[src/rtl/tap_ir_decoder_if.sv]
// Strobe/data bundle between the TAP controller and the IR decoder.
// The controller side owns the strobes; the decoder side owns the decoded selects.
interface tap_ir_decoder_if #(
    parameter int IR_WIDTH = 4,
    parameter int NUM_USER = 2
);
    localparam int DRSEL_W = $clog2(NUM_USER + 3);
    localparam int USER_W  = (NUM_USER > 0) ? NUM_USER : 1;

    logic                captureIR_i;
    logic                shiftIR_i;
    logic                updateIR_i;
    logic                tdi_i;
    logic                irTdo_o;
    logic [IR_WIDTH-1:0] instruction_o;
    logic [DRSEL_W-1:0]  drSel_o;
    logic                bypassEnable_o;
    logic                scanEnable_o;
    logic                extest_mode_o;
    logic                sample_mode_o;
    logic                preload_mode_o;
    logic [USER_W-1:0]   userSel_o;
    logic                instrUnknown_o;

    modport master (
        output captureIR_i, shiftIR_i, updateIR_i, tdi_i,
        input  irTdo_o, instruction_o, drSel_o, bypassEnable_o, scanEnable_o,
               extest_mode_o, sample_mode_o, preload_mode_o, userSel_o, instrUnknown_o
    );

    modport slave (
        input  captureIR_i, shiftIR_i, updateIR_i, tdi_i,
        output irTdo_o, instruction_o, drSel_o, bypassEnable_o, scanEnable_o,
               extest_mode_o, sample_mode_o, preload_mode_o, userSel_o, instrUnknown_o
    );
endinterface

[src/rtl/tap_ir_decoder.sv]
// JTAG instruction register (capture/shift/update) with a registered opcode decoder
// producing DR select, boundary-scan mode flags, user DR selects and an unknown flag.
module tap_ir_decoder #(
    parameter int                  IR_WIDTH     = 4,
    parameter logic [IR_WIDTH-1:0] EXTEST_OP    = 'h0,
    parameter logic [IR_WIDTH-1:0] SAMPLE_OP    = 'h1,
    parameter logic [IR_WIDTH-1:0] PRELOAD_OP   = 'h2,
    parameter logic [IR_WIDTH-1:0] IDCODE_OP    = 'h3,
    parameter logic [IR_WIDTH-1:0] USER_BASE_OP = 'h8,
    parameter int                  NUM_USER     = 2,
    parameter bit                  HAS_IDCODE   = 1'b1,
    parameter int                  DRSEL_W      = $clog2(NUM_USER + 3)
) (
    input  logic              clk_i,
    input  logic              rst_i,
    input  logic              testLogicReset_i,
    tap_ir_decoder_if.slave   bus
);
    localparam int USER_W = (NUM_USER > 0) ? NUM_USER : 1;
    localparam logic [IR_WIDTH-1:0] CAPTURE_PAT = {{(IR_WIDTH-1){1'b0}}, 1'b1};
    localparam logic [IR_WIDTH-1:0] RESET_OP    = HAS_IDCODE ? IDCODE_OP : {IR_WIDTH{1'b1}};

    typedef struct packed {
        logic [DRSEL_W-1:0] drsel;
        logic               byp;
        logic               scan;
        logic               ext;
        logic               smp;
        logic               pre;
        logic [USER_W-1:0]  usel;
        logic               unk;
    } dec_t;

    // Fixed opcodes are tested first so they win over any overlapping user opcode.
    function automatic dec_t decode(input logic [IR_WIDTH-1:0] op);
        dec_t d;
        d = '0;
        if (op == EXTEST_OP) begin
            d.scan  = 1'b1;
            d.ext   = 1'b1;
            d.drsel = DRSEL_W'(1);
        end else if (op == SAMPLE_OP) begin
            d.scan  = 1'b1;
            d.smp   = 1'b1;
            d.drsel = DRSEL_W'(1);
        end else if (op == PRELOAD_OP) begin
            d.scan  = 1'b1;
            d.pre   = 1'b1;
            d.drsel = DRSEL_W'(1);
        end else if (HAS_IDCODE && (op == IDCODE_OP)) begin
            d.drsel = DRSEL_W'(2);
        end else begin
            d.byp = 1'b1;
            d.unk = (op != {IR_WIDTH{1'b1}});
            for (int k = 0; k < NUM_USER; k++) begin
                if (d.byp && (op == USER_BASE_OP + IR_WIDTH'(k))) begin
                    d.byp     = 1'b0;
                    d.unk     = 1'b0;
                    d.usel[k] = 1'b1;
                    d.drsel   = DRSEL_W'(3 + k);
                end
            end
        end
        return d;
    endfunction

    logic [IR_WIDTH-1:0] sr_q, sr_d;
    logic [IR_WIDTH-1:0] ir_q, ir_d;
    dec_t                dec_q, dec_d;

    always_comb begin
        sr_d = sr_q;
        ir_d = ir_q;
        if (bus.updateIR_i) begin
            ir_d = sr_q;
        end else if (bus.shiftIR_i) begin
            sr_d = {bus.tdi_i, sr_q[IR_WIDTH-1:1]};
        end else if (bus.captureIR_i) begin
            sr_d = CAPTURE_PAT;
        end
        dec_d = decode(ir_d);
    end

    always_ff @(posedge clk_i) begin
        if (rst_i || testLogicReset_i) begin
            sr_q  <= CAPTURE_PAT;
            ir_q  <= RESET_OP;
            dec_q <= decode(RESET_OP);
        end else begin
            sr_q  <= sr_d;
            ir_q  <= ir_d;
            dec_q <= dec_d;
        end
    end

    assign bus.irTdo_o        = sr_q[0];
    assign bus.instruction_o  = ir_q;
    assign bus.drSel_o        = dec_q.drsel;
    assign bus.bypassEnable_o = dec_q.byp;
    assign bus.scanEnable_o   = dec_q.scan;
    assign bus.extest_mode_o  = dec_q.ext;
    assign bus.sample_mode_o  = dec_q.smp;
    assign bus.preload_mode_o = dec_q.pre;
    assign bus.userSel_o      = dec_q.usel;
    assign bus.instrUnknown_o = dec_q.unk;
endmodule

[src/flat_wrapper.sv]
// flat-port wrapper written by rule: the top's interface ports become plain ports
module tap_ir_decoder_flat 
#(
    parameter int                  IR_WIDTH     = 4,
    parameter logic [IR_WIDTH-1:0] EXTEST_OP    = 'h0,
    parameter logic [IR_WIDTH-1:0] SAMPLE_OP    = 'h1,
    parameter logic [IR_WIDTH-1:0] PRELOAD_OP   = 'h2,
    parameter logic [IR_WIDTH-1:0] IDCODE_OP    = 'h3,
    parameter logic [IR_WIDTH-1:0] USER_BASE_OP = 'h8,
    parameter int                  NUM_USER     = 2,
    parameter bit                  HAS_IDCODE   = 1'b1,
    parameter int                  DRSEL_W      = $clog2(NUM_USER + 3)
)
  (clk_i, rst_i, testLogicReset_i, bus_captureIR_i, bus_shiftIR_i, bus_updateIR_i, bus_tdi_i, bus_irTdo_o, bus_instruction_o, bus_drSel_o, bus_bypassEnable_o, bus_scanEnable_o, bus_extest_mode_o, bus_sample_mode_o, bus_preload_mode_o, bus_userSel_o, bus_instrUnknown_o);
  tap_ir_decoder_if #(.IR_WIDTH(IR_WIDTH), .NUM_USER(NUM_USER)) bus_i ();
  input  logic clk_i;
  input  logic rst_i;
  input  logic testLogicReset_i;
  input wire logic [$bits(bus_i.captureIR_i)-1:0] bus_captureIR_i;
  input wire logic [$bits(bus_i.shiftIR_i)-1:0] bus_shiftIR_i;
  input wire logic [$bits(bus_i.updateIR_i)-1:0] bus_updateIR_i;
  input wire logic [$bits(bus_i.tdi_i)-1:0] bus_tdi_i;
  output wire logic [$bits(bus_i.irTdo_o)-1:0] bus_irTdo_o;
  output wire logic [$bits(bus_i.instruction_o)-1:0] bus_instruction_o;
  output wire logic [$bits(bus_i.drSel_o)-1:0] bus_drSel_o;
  output wire logic [$bits(bus_i.bypassEnable_o)-1:0] bus_bypassEnable_o;
  output wire logic [$bits(bus_i.scanEnable_o)-1:0] bus_scanEnable_o;
  output wire logic [$bits(bus_i.extest_mode_o)-1:0] bus_extest_mode_o;
  output wire logic [$bits(bus_i.sample_mode_o)-1:0] bus_sample_mode_o;
  output wire logic [$bits(bus_i.preload_mode_o)-1:0] bus_preload_mode_o;
  output wire logic [$bits(bus_i.userSel_o)-1:0] bus_userSel_o;
  output wire logic [$bits(bus_i.instrUnknown_o)-1:0] bus_instrUnknown_o;
  assign bus_i.captureIR_i = bus_captureIR_i;
  assign bus_i.shiftIR_i = bus_shiftIR_i;
  assign bus_i.updateIR_i = bus_updateIR_i;
  assign bus_i.tdi_i = bus_tdi_i;
  assign bus_irTdo_o = bus_i.irTdo_o;
  assign bus_instruction_o = bus_i.instruction_o;
  assign bus_drSel_o = bus_i.drSel_o;
  assign bus_bypassEnable_o = bus_i.bypassEnable_o;
  assign bus_scanEnable_o = bus_i.scanEnable_o;
  assign bus_extest_mode_o = bus_i.extest_mode_o;
  assign bus_sample_mode_o = bus_i.sample_mode_o;
  assign bus_preload_mode_o = bus_i.preload_mode_o;
  assign bus_userSel_o = bus_i.userSel_o;
  assign bus_instrUnknown_o = bus_i.instrUnknown_o;
  tap_ir_decoder #(.IR_WIDTH(IR_WIDTH), .EXTEST_OP(EXTEST_OP), .SAMPLE_OP(SAMPLE_OP), .PRELOAD_OP(PRELOAD_OP), .IDCODE_OP(IDCODE_OP), .USER_BASE_OP(USER_BASE_OP), .NUM_USER(NUM_USER), .HAS_IDCODE(HAS_IDCODE), .DRSEL_W(DRSEL_W)) u_core (.clk_i(clk_i), .rst_i(rst_i), .testLogicReset_i(testLogicReset_i), .bus(bus_i));
endmodule
[config.mk]
export PLATFORM = ihp-sg13g2
export DESIGN_NAME = tap_ir_decoder_flat
export DESIGN_NICKNAME = d
export VERILOG_FILES = /design/src/rtl/tap_ir_decoder_if.sv /design/src/rtl/tap_ir_decoder.sv /design/src/flat_wrapper.sv
export SDC_FILE = /design/constraint.sdc
export NUM_CORES = 1
export LEC_CHECK = 0
export ABC_AREA = 1
export BUFFER_PORTS_ARGS = -buffer_cell sg13g2_buf_2
export CAP_MARGIN = 25
export CORE_AREA = 18 18 81 84
export CTS_CLUSTER_DIAMETER = 50
export CTS_CLUSTER_SIZE = 5
export DETAILED_ROUTE_END_ITERATION = 8
export DIE_AREA = 0 0 99 102
export PLACE_DENSITY_LB_ADDON = 0.12
export SYNTH_ARGS = -nofsm -noshare
export SYNTH_HDL_FRONTEND = slang
export SYNTH_SLANG_ARGS = --single-unit
[constraint.sdc]
create_clock -name clk_i -period 1.6 [get_ports clk_i]
set_input_delay 0.16 -clock clk_i [delete_from_list [all_inputs] [get_ports clk_i]]
set_output_delay 0.16 -clock clk_i [all_outputs]
set_load 0.01 [all_outputs]
==> results of run 1 <==
worst min-delay path: cells and delay by family:
kind | cells | cell delay, ns
AO/OA/AOI/OAI | 1 | 0.07
buffers and inverters | 1 | 0.06
AND/OR/NAND/NOR | 1 | 0.04
layout make-up:
type / count / share of cell area (%)
Clock buffer: 5 / 2.50
Clock inverter: 2 / 0.601
Inverter: 13 / 4.50
Multi-Input combinational cell: 56 / 25.5
Sequential cell: 18 / 48.6
Tie cell: 18 / 7.21
Timing Repair Buffer: 22 / 11.0
worst paths after layout:
| kind | start | to | slack, ns | cells after the start |
|---|---|---|---|---|
| min | bus_tdi_i | u_core.sr_q[3]$_SDFFE_PP0P_ | 0.17 | 3 |
| max | u_core.sr_q[3]$_SDFFE_PP0P_ | u_core.bus.bypassEnable_o$_SDFF_PP0_ | 0.84 | 7 |
| min reg2reg | u_core.sr_q[1]$_SDFFE_PP0P_ | u_core.sr_q[1]$_SDFFE_PP0P_ | 0.34 | 2 |
| max reg2reg | u_core.sr_q[3]$_SDFFE_PP0P_ | u_core.bus.bypassEnable_o$_SDFF_PP0_ | 0.84 | 7 |
cells by family (layout without fill, tap and decap cells):
family                 after synthesis  after routing  share of synthesized area [%]
buffers and inverters               14             42                           6.17
AO/OA/AOI/OAI                        5              5                           3.52
other                                1             18                          0.504
AND/OR/NAND/NOR                     51             51                           28.6
flip-flops                          18             18                           61.2
power by group:
part           total [W]  internal, W  switching [W]
combinational  0.0000504    0.0000189      0.0000315
clock           0.000165    0.0000658      0.0000993
sequential      0.000609     0.000606     0.00000222
total           0.000824     0.000691       0.000133
cells in the final DEF, fill, tap and decap left out:
cell,n
tiehi,18
dfrbpq_1,18
nor2_1,9
nor2_2,3
a22oi_1,3
inv_1,13
inv_4,2
nor2b_1,4
nor3_1,2
buf_2,27
o21ai_1,2
nand2_2,3
nand3b_1,1
nand3_1,2
nand2_1,27
per-layer routing:
layer,wire [microns],GRT usage (%)
Metal5,0,0
Metal4,60,0
Metal3,981,5.80
Metal2,1320,9.59
per-stage QoR:
step | area [sq um] | util (%) | total power, W | hold WS [ns] | setup WS [ns]
3_3_place_gp | 1760 | 43.8 | 0.000668 | 0.329 | 0.728
5_1_grt | 1810 | 45.2 | 0.000864 | 0.150 | 0.754
4_1_cts | 1810 | 45.2 | 0.000832 | 0.163 | 0.830
3_5_place_dp | 1760 | 43.8 | 0.000669 | 0.320 | 0.729
2_1_floorplan | 1560 | - | 0.000649 | 0.288 | 0.920
6_report | 1810 | 45.2 | 0.000824 | 0.169 | 0.837
state kept, by name, summed over array words and instances, names as in the netlist:
register and count:
u_core.bus.instruction_o 4, u_core.bus.userSel_o 2, u_core.sr_q 4, u_core.bus.bypassEnable_o 1, u_core.bus.scanEnable_o 1, u_core.bus.drSel_o 2, u_core.bus.sample_mode_o 1, u_core.bus.instrUnknown_o 1
u_core.bus.preload_mode_o 1, u_core.bus.extest_mode_o 1
==> run_results.csv, run 1 <==
group,metric,value,unit
status,status,"complete, no violations",
sta,skew,0.00632,ns
cts,post_cts_resized,0,
logic_synthesis,netlist_instances,89,
sta,slew_headroom,92.4,%
worst_setup_path,crit_family,"simple AND/OR/NAND/NOR gates",
sta,tightest_slew,0.190,ns
logic_synthesis,synth_cell_types,15,
worst_setup_path,critPathKind,"reg2reg",
worst_setup_path,end_kind,"flip-flop",
cells_and_area,regArea,882,sq um
logic_synthesis,yosysMostFrequentCell,"nand2_1",
cts,root_buffer,"buf_2",
cts,htreeDepth,2,
drt,drtAntennaViolNets,0,
cells_and_area,area_delta_synth_final,25.8,%
placement,dp_cells,127,
worst_setup_path,slowest_delay,0.22,ns
worst_setup_path,crit_path_start_kind,"flip-flop",
cells_and_area,fillerInstances,263,
die,num_rows,17,
logic_synthesis,synth-seq-cells,18,
cells_and_area,diodes,0,
worst_setup_path,cp_max_fo,4,
die,dieArea,10100,sq um
logic_synthesis,synth_sequential_area_ratio,61.2,%
cts,clkTransAtPathRegs,0.06,ns
sta,drv_fanout,0,
cells_and_area,drive_above_1_share,26.1,%
sta,setup_tns,0,ns
global_routing,grt_pass1_vias,631,
logic_synthesis,synth_common_cells,"nand2_1, dfrbpq_1, inv_1, nor2_1, nor2b_1",
global_routing,grt.total_usage,3.75,%
sta,post-route-period-util,47.7,%
cts,tritoncts,"built",
cells_and_area,instances_no_fill,134,
logic_synthesis,synth_top_cells_by_area,"dfrbpq_1, nand2_1, nor2_1, inv_1, nor2b_1",
logic_synthesis,yosysTopAreaCellShare,61.2,%
logic_synthesis,avgSynthCellArea,16.2,sq um
logic_synthesis,synth-main-ff-cell,"dfrbpq_1",
cts,numCtsBuffers,5,
logic_synthesis,syn_area,1440,sq um
placement,dp_hpwl,1960,microns
cts,cts_sinks,18,
worst_setup_path,crit_chain,"inv_1 -> nand2_1 -> nand2_1 -> nor2_2 -> nand2_1 -> nand2_1 -> inv_1",
worst_setup_path,worstPathArrival,0.85,ns
drt,via_count,587,
cts,cts_setup_buffers,0,
cells_and_area,fin_nets,141,
drt,drt_first_pass_iters,4,
global_routing,globalRouteOverflowTotal,0,
power_and_ir_drop,ir_drop,0.00196,V
die,die_x,99,microns
sta,period_minus_slack,0.763,ns
sta,hold_viol,0,
global_routing,antenna_found_initial,0,
die,start_util,35.9,%
logic_synthesis,ys.warnings.count,1,
flow_run,drv_cap,0,
global_routing,grt_pass1_wl,3820,microns
die,coreArea,4010,sq um
sta,drv_slew,0,
drt,drc,0,
worst_setup_path,path_common_cell,"nand2_1",
worst_setup_path,cp_slowest_cell,"dfrbpq_1",
hold_path,hp-class,"in2reg",
sta,rsz0062_at_grt,"false",
sta,setup_viol,0,
placement,gp_congestion,0.463,
drt,drt_wl_total,2360,microns
cts,clock_latency,0.19,ns
drt,drtIter0Drc,44,
cts,clk_path_buf_depth,2,
power_and_ir_drop,power_leakage,142,nW
global_routing,grt_max_degree,9,
cts,holdBufCountCts,0,
die,tapCellCount,0,
cells_and_area,multiInputGateArea,463,sq um
power_and_ir_drop,power.density,455,nW/um^2
die,pin_count,23,
logic_synthesis,synth_top_area_cell,"dfrbpq_1",
die,die-height,102,microns
drt,wire_per_inst,17.6,microns
placement,portBuffers,22,
drt,via_per_inst,4.38,
worst_setup_path,required,1.68,ns
worst_setup_path,worst-path-buf-inv,2,
sta,fmax,1.31,GHz
Note: power is estimated with default switching activity, not from simulation.
==> inputs of run 2 (changes only) <==
Clock period 1.6 ns to 0.8 ns, I/O delays scaled along.
==> run 2 against run 1 <==
Against the previous run: count of clock-buffer cells in the layout stayed put; clock skew hardly changed; design area is 0.50% higher; clock power is 100% higher; combinational power is 100% higher; setup slack worse by 0.78 ns; critical path depth is 1 lower; highest routed layer unchanged; flip-flop and latch count stayed put; critical endpoint is now u_core.bus.instrUnknown_o$_SDFF_PP0_.
==> run_results.csv, run 2 (synthesis results as in run 1) <==
group,metric,value,unit
sta,setup_tns,0,ns
cells_and_area,final_common_cell,"buf_2",
worst_setup_path,crit_path_start_kind,"flip-flop",
worst_setup_path,cp_max_fo,5,
cts,root_buffer,"buf_2",
global_routing,grt_max_degree,9,
die,die_x,99,microns
drt,drtIter0Drc,43,
sta,post-route-period-util,92.4,%
drt,via_count,586,
global_routing,grt_pass1_vias,631,
cts,numCtsBuffers,5,
global_routing,grt_pass1_wl,3820,microns
power_and_ir_drop,p_total,0.00165,W
drt,via_per_inst,4.37,
cts,clock_latency,0.19,ns
sta,period_minus_slack,0.739,ns
hold_path,whs_endpoint,"u_core.sr_q[3]$_SDFFE_PP0P_",
worst_setup_path,critPathKind,"reg2reg",
worst_setup_path,required,0.87,ns
power_and_ir_drop,power.density,906,nW/um^2
hold_path,hp-class,"in2reg",
hold_path,whs_path_depth,3,
sta,slew_headroom,92.4,%
drt,wire_per_inst,17.6,microns
flow_run,drv_cap,0,
worst_setup_path,timing.rr.start,"u_core.sr_q[1]$_SDFFE_PP0P_",
global_routing,antenna_found_initial,0,
sta,hold_viol,0,
drt,drtAntennaViolNets,0,
worst_setup_path,rrSetupSlack,0.06,ns
hold_path,min_from,"bus_tdi_i",
cts,cts_setup_buffers,0,
placement,gp_congestion,0.463,
die,dieArea,10100,sq um
worst_setup_path,worstPathArrival,0.81,ns
drt,drc,0,
die,start_util,35.9,%
die,coreArea,4010,sq um
power_and_ir_drop,power_leakage,141,nW
cells_and_area,drive_above_1_share,28.4,%
global_routing,grt.total_usage,3.75,%
cells_and_area,layout_common_cells,"buf_2, nand2_1, tiehi",
cts,htreeDepth,2,
sta,fmax,1.35,GHz
cells_and_area,area_delta_synth_final,26.4,%
worst_setup_path,r2r_end,"u_core.bus.instrUnknown_o$_SDFF_PP0_",
die,pin_count,23,
worst_setup_path,worst_r2r_path_depth,6,
sta,drv_slew,0,
power_and_ir_drop,ir_drop,0.00392,V
sta,drv_fanout,0,
worst_setup_path,end_kind,"flip-flop",
drt,drt_first_pass_iters,4,
drt,drt_wl_total,2350,microns
placement,portBuffers,22,
die,num_rows,17,
sta,rsz0062_at_grt,"false",
cts,cts_sinks,18,
die,tapCellCount,0,
sta,skew,0.00637,ns
cells_and_area,fin_nets,141,
cts,holdBufCountCts,0,
placement,dp_hpwl,1960,microns
die,die-height,102,microns
cts,clkTransAtPathRegs,0.06,ns
cts,clk_path_buf_depth,2,
status,status,"complete, no violations",
cells_and_area,diodes,0,
global_routing,globalRouteOverflowTotal,0,
sta,tightest_slew,0.190,ns
cts,tritoncts,"built",
cells_and_area,fillerInstances,262,
sta,setup_viol,0,
[run 2: changes by cell type in the layout (fill, tap and decap cells not counted)]
cell / before / now
nand2_2: 3 / 5
nand2_1: 27 / 25
dfrbpq_1: 18 / 17
dfrbpq_2: 0 / 1
[run 2: repair_timing]
| action | CTS | global route |
|---|---|---|
| endpoints found under the setup margin | 0 | 6 |
| hold endpoints to repair | 0 | 0 |
| gates resized for setup | 0 | 3 |
[run 2: cell type report]
class / count / area, sq um / share of cell area (%)
Sequential cell: 18 / 884 / 48.5
Multi-Input combinational cell: 56 / 470 / 25.8
Timing Repair Buffer: 22 / 200 / 11.0
Tie cell: 18 / 131 / 7.17
Inverter: 13 / 81.6 / 4.48
Clock buffer: 5 / 45.4 / 2.49
Clock inverter: 2 / 10.9 / 0.598
[run 2: per-layer routing]
metal / global-route usage (%) / wire (microns) / up-vias
Metal1: - / - / 356
Metal2: 9.59 / 1350 / 223
Metal5: 0 / 0 / -
Metal4: 0 / 31 / 0
Metal3: 5.80 / 969 / 7
[run 2: through the flow]
step / hold slack (ns) / utilization (%) / setup WS (ns) / instance area, sq um / cells
2_1_floorplan: 0.208 / - / 0.120 / 1560 / 106
3_3_place_gp: 0.302 / 43.8 / 0.00772 / 1760 / 127
3_5_place_dp: 0.289 / 43.8 / 0.00851 / 1760 / 127
4_1_cts: 0.0833 / 45.2 / 0.0296 / 1810 / 134
5_1_grt: 0.0699 / 45.4 / 0.000303 / 1820 / 134
6_report: 0.0891 / 45.4 / 0.0605 / 1820 / 134
[run 2: worst max-delay path by stage]
stage / slack, ns / end / depth (start not counted) / startpoint
floorplan: 0.12 / u_core.bus.instrUnknown_o$_SDFF_PP0_ / 7 / u_core.bus.instruction_o[3]$_SDFF_PP0_
global placement: 0.008 / u_core.bus.instrUnknown_o$_SDFF_PP0_ / 8 / bus_updateIR_i
detailed placement: 0.009 / u_core.bus.bypassEnable_o$_SDFF_PP0_ / 8 / bus_updateIR_i
CTS: 0.03 / u_core.bus.bypassEnable_o$_SDFF_PP0_ / 7 / u_core.sr_q[3]$_SDFFE_PP0P_
global route: 0.0003 / u_core.bus.bypassEnable_o$_SDFF_PP0_ / 7 / u_core.sr_q[3]$_SDFFE_PP0P_
finish: 0.06 / u_core.bus.instrUnknown_o$_SDFF_PP0_ / 6 / u_core.sr_q[1]$_SDFFE_PP0P_
[run 2: critical path, stage by stage (launching register included)]
cell and delay (ns):
dfrbpq_1 0.20, nand2_1 0.07, nand2_2 0.07, inv_1 0.09, nand2_1 0.07, nand2_1 0.07, nor2_1 0.06
[run 2: power breakdown]
group	switching (W)	internal, W	total [W]
sequential	0.00000444	0.00121	0.00122
combinational	0.0000645	0.0000385	0.000103
clock	0.000198	0.000132	0.000330
total	0.000267	0.00138	0.00165
==> inputs of run 3 (changes only) <==
Settings changed: REMOVE_ABC_BUFFERS set to 1.
==> run 3 against run 2 <==
Against the previous run: sequential share of layout area decreased by 0.71 points; worst hold slack lost 0.012 ns; clock skew grew 0.00091 ns; design area is 1.9% higher; combinational power hardly changed; sequential power hardly changed; die area did not move; cell count increased by 0.75%; core utilization rose by 0.86 points; non-clock buffer count grew 1; first-iteration DRC count decreased by 30%; largest power group unchanged; wire length rose by 0.34%.
==> run_results.csv, run 3 (synthesis results as in run 1) <==
group,metric,value,unit
sta,setup_viol,0,
worst_setup_path,crit_chain,"inv_1 -> nand2_1 -> nand2_2 -> nor2_2 -> nand2_1 -> nor2_1",
sta,drv_fanout,0,
sta,period_minus_slack,0.725,ns
drt,wl_metal3,984,microns
sta,hold_viol,0,
drt,drt_wl_total,2360,microns
sta,rsz0062_at_grt,"false",
power_and_ir_drop,power_leakage,138,nW
worst_setup_path,worst_r2r_path_depth,6,
sta,post-route-period-util,90.6,%
placement,dp_hpwl,1900,microns
cts,clkTransAtPathRegs,0.06,ns
global_routing,grt_max_degree,9,
placement,dpl_cell_area,1760,sq um
hold_path,hp-class,"in2reg",
sta,slew_headroom,92.5,%
drt,wire_per_inst,17.5,microns
die,coreArea,4010,sq um
cts,numCtsBuffers,5,
hold_path,whs_path_depth,3,
worst_setup_path,critPathKind,"reg2reg",
global_routing,grt_pass1_vias,644,
die,die-height,102,microns
worst_setup_path,path_common_cell,"nand2_1",
status,status,"complete, no violations",
die,dieArea,10100,sq um
sta,setup_slack,0.0750,ns
global_routing,grt.total_usage,3.75,%
worst_setup_path,slowest_delay,0.21,ns
sta,hold_ws,0.0767,ns
cells_and_area,final_common_cell,"buf_2",
sta,tightest_slew,0.189,ns
cells_and_area,post-route-cell-area,1860,sq um
global_routing,globalRouteOverflowTotal,0,
worst_setup_path,crit_family,"simple AND/OR/NAND/NOR gates",
die,pin_count,23,
drt,drtAntennaViolNets,0,
flow_run,drv_cap,0,
worst_setup_path,crit_path_start_kind,"flip-flop",
sta,setup_tns,0,ns
cts,cts_sinks,18,
cts,holdBufCountCts,0,
cts,root_buffer,"buf_2",
worst_setup_path,worst-path-buf-inv,1,
cells_and_area,diodes,0,
cts,clock_latency,0.19,ns
cts,post_cts_resized,0,
worst_setup_path,cp.depth,6,
cells_and_area,drive_above_1_share,34.1,%
cells_and_area,area_delta_synth_final,28.8,%
sta,fmax,1.38,GHz
worst_setup_path,cp_max_fo,4,
drt,drc,0,
drt,top_layer,"Metal4",
worst_setup_path,worstPathArrival,0.79,ns
drt,wl_metal4,48,microns
die,die_x,99,microns
drt,via_per_inst,4.56,
cells_and_area,layout_common_cells,"buf_2, nand2_1, tiehi",
die,start_util,35.9,%
power_and_ir_drop,ir_drop,0.00284,V
cts,htreeDepth,2,
placement,gp_congestion,0.480,
sta,skew,0.00728,ns
cts,clk_path_buf_depth,2,
placement,pre_cts_slack,0.00614,ns
die,num_rows,17,
cts,tritoncts,"built",
global_routing,grt_pass1_wl,3920,microns
drt,drt_first_pass_iters,4,
cells_and_area,fin_nets,142,
placement,portBuffers,22,
worst_setup_path,required,0.87,ns
power_and_ir_drop,power.density,888,nW/um^2
die,tapCellCount,0,
drt,via_count,616,
cells_and_area,instances_no_fill,135,
drt,wl_metal2,1330,microns
sta,drv_slew,0,
drt,drtIter0Drc,30,
worst_setup_path,cp_slowest_cell,"dfrbpq_2",
cts,cts_setup_buffers,0,
global_routing,antenna_found_initial,0,
worst_setup_path,end_kind,"flip-flop",
placement,dp_cells,128,
==> run 3: changes by cell type in the layout (fill, tap and decap cells not counted), sizes merged <==
cell  change
buf       +1
==> run 3: worst paths after layout <==
kind | startpoint | end | slack (ns)
worst min-delay path | bus_tdi_i | u_core.sr_q[3]$_SDFFE_PP0P_ | 0.08
worst max register to register | u_core.sr_q[3]$_SDFFE_PP0P_ | u_core.bus.userSel_o[1]$_SDFF_PP0_ | 0.08
worst max-delay path | u_core.sr_q[3]$_SDFFE_PP0P_ | u_core.bus.userSel_o[1]$_SDFF_PP0_ | 0.08
worst min register to register | u_core.sr_q[1]$_SDFFE_PP0P_ | u_core.sr_q[1]$_SDFFE_PP0P_ | 0.33
==> run 3: routing by layer <==
layer	vias up	GRT usage, %
Metal5	-	0
Metal4	0	0
Metal3	8	5.80
Metal2	245	9.59
Metal1	363	-
==> run 3: report_power, final <==
part / switching [W] / internal, W
registers: 0.00000438 / 0.00121
logic: 0.0000658 / 0.0000397
clock network: 0.000192 / 0.000131
total: 0.000262 / 0.00139
==> run 3: per-stage QoR <==
step	utilization, %	power [W]
finish	46.3	0.00165
global route	46.3	0.00172
floorplan	-	0.00130
global placement	44.0	0.00134
CTS	45.4	0.00166
detailed placement	44.0	0.00134
==> run 3: cell type report <==
type                            count  area [sq um]
Clock inverter                      2          10.9
Tie cell                           18           131
Fill cell                         263          2150
Sequential cell                    18           887
Timing Repair Buffer               23           207
Multi-Input combinational cell     56           492
Clock buffer                        5          45.4
Inverter                           13          83.5
==> run 3: worst register-to-register path: cells and delay by family, from the launching register on <==
| kind | cells | stage delay (ns) |
|---|---|---|
| and+or+nand+nor | 5 | 0.36 |
| DFF | 1 | 0.21 |
| buffers and inverters | 1 | 0.03 |
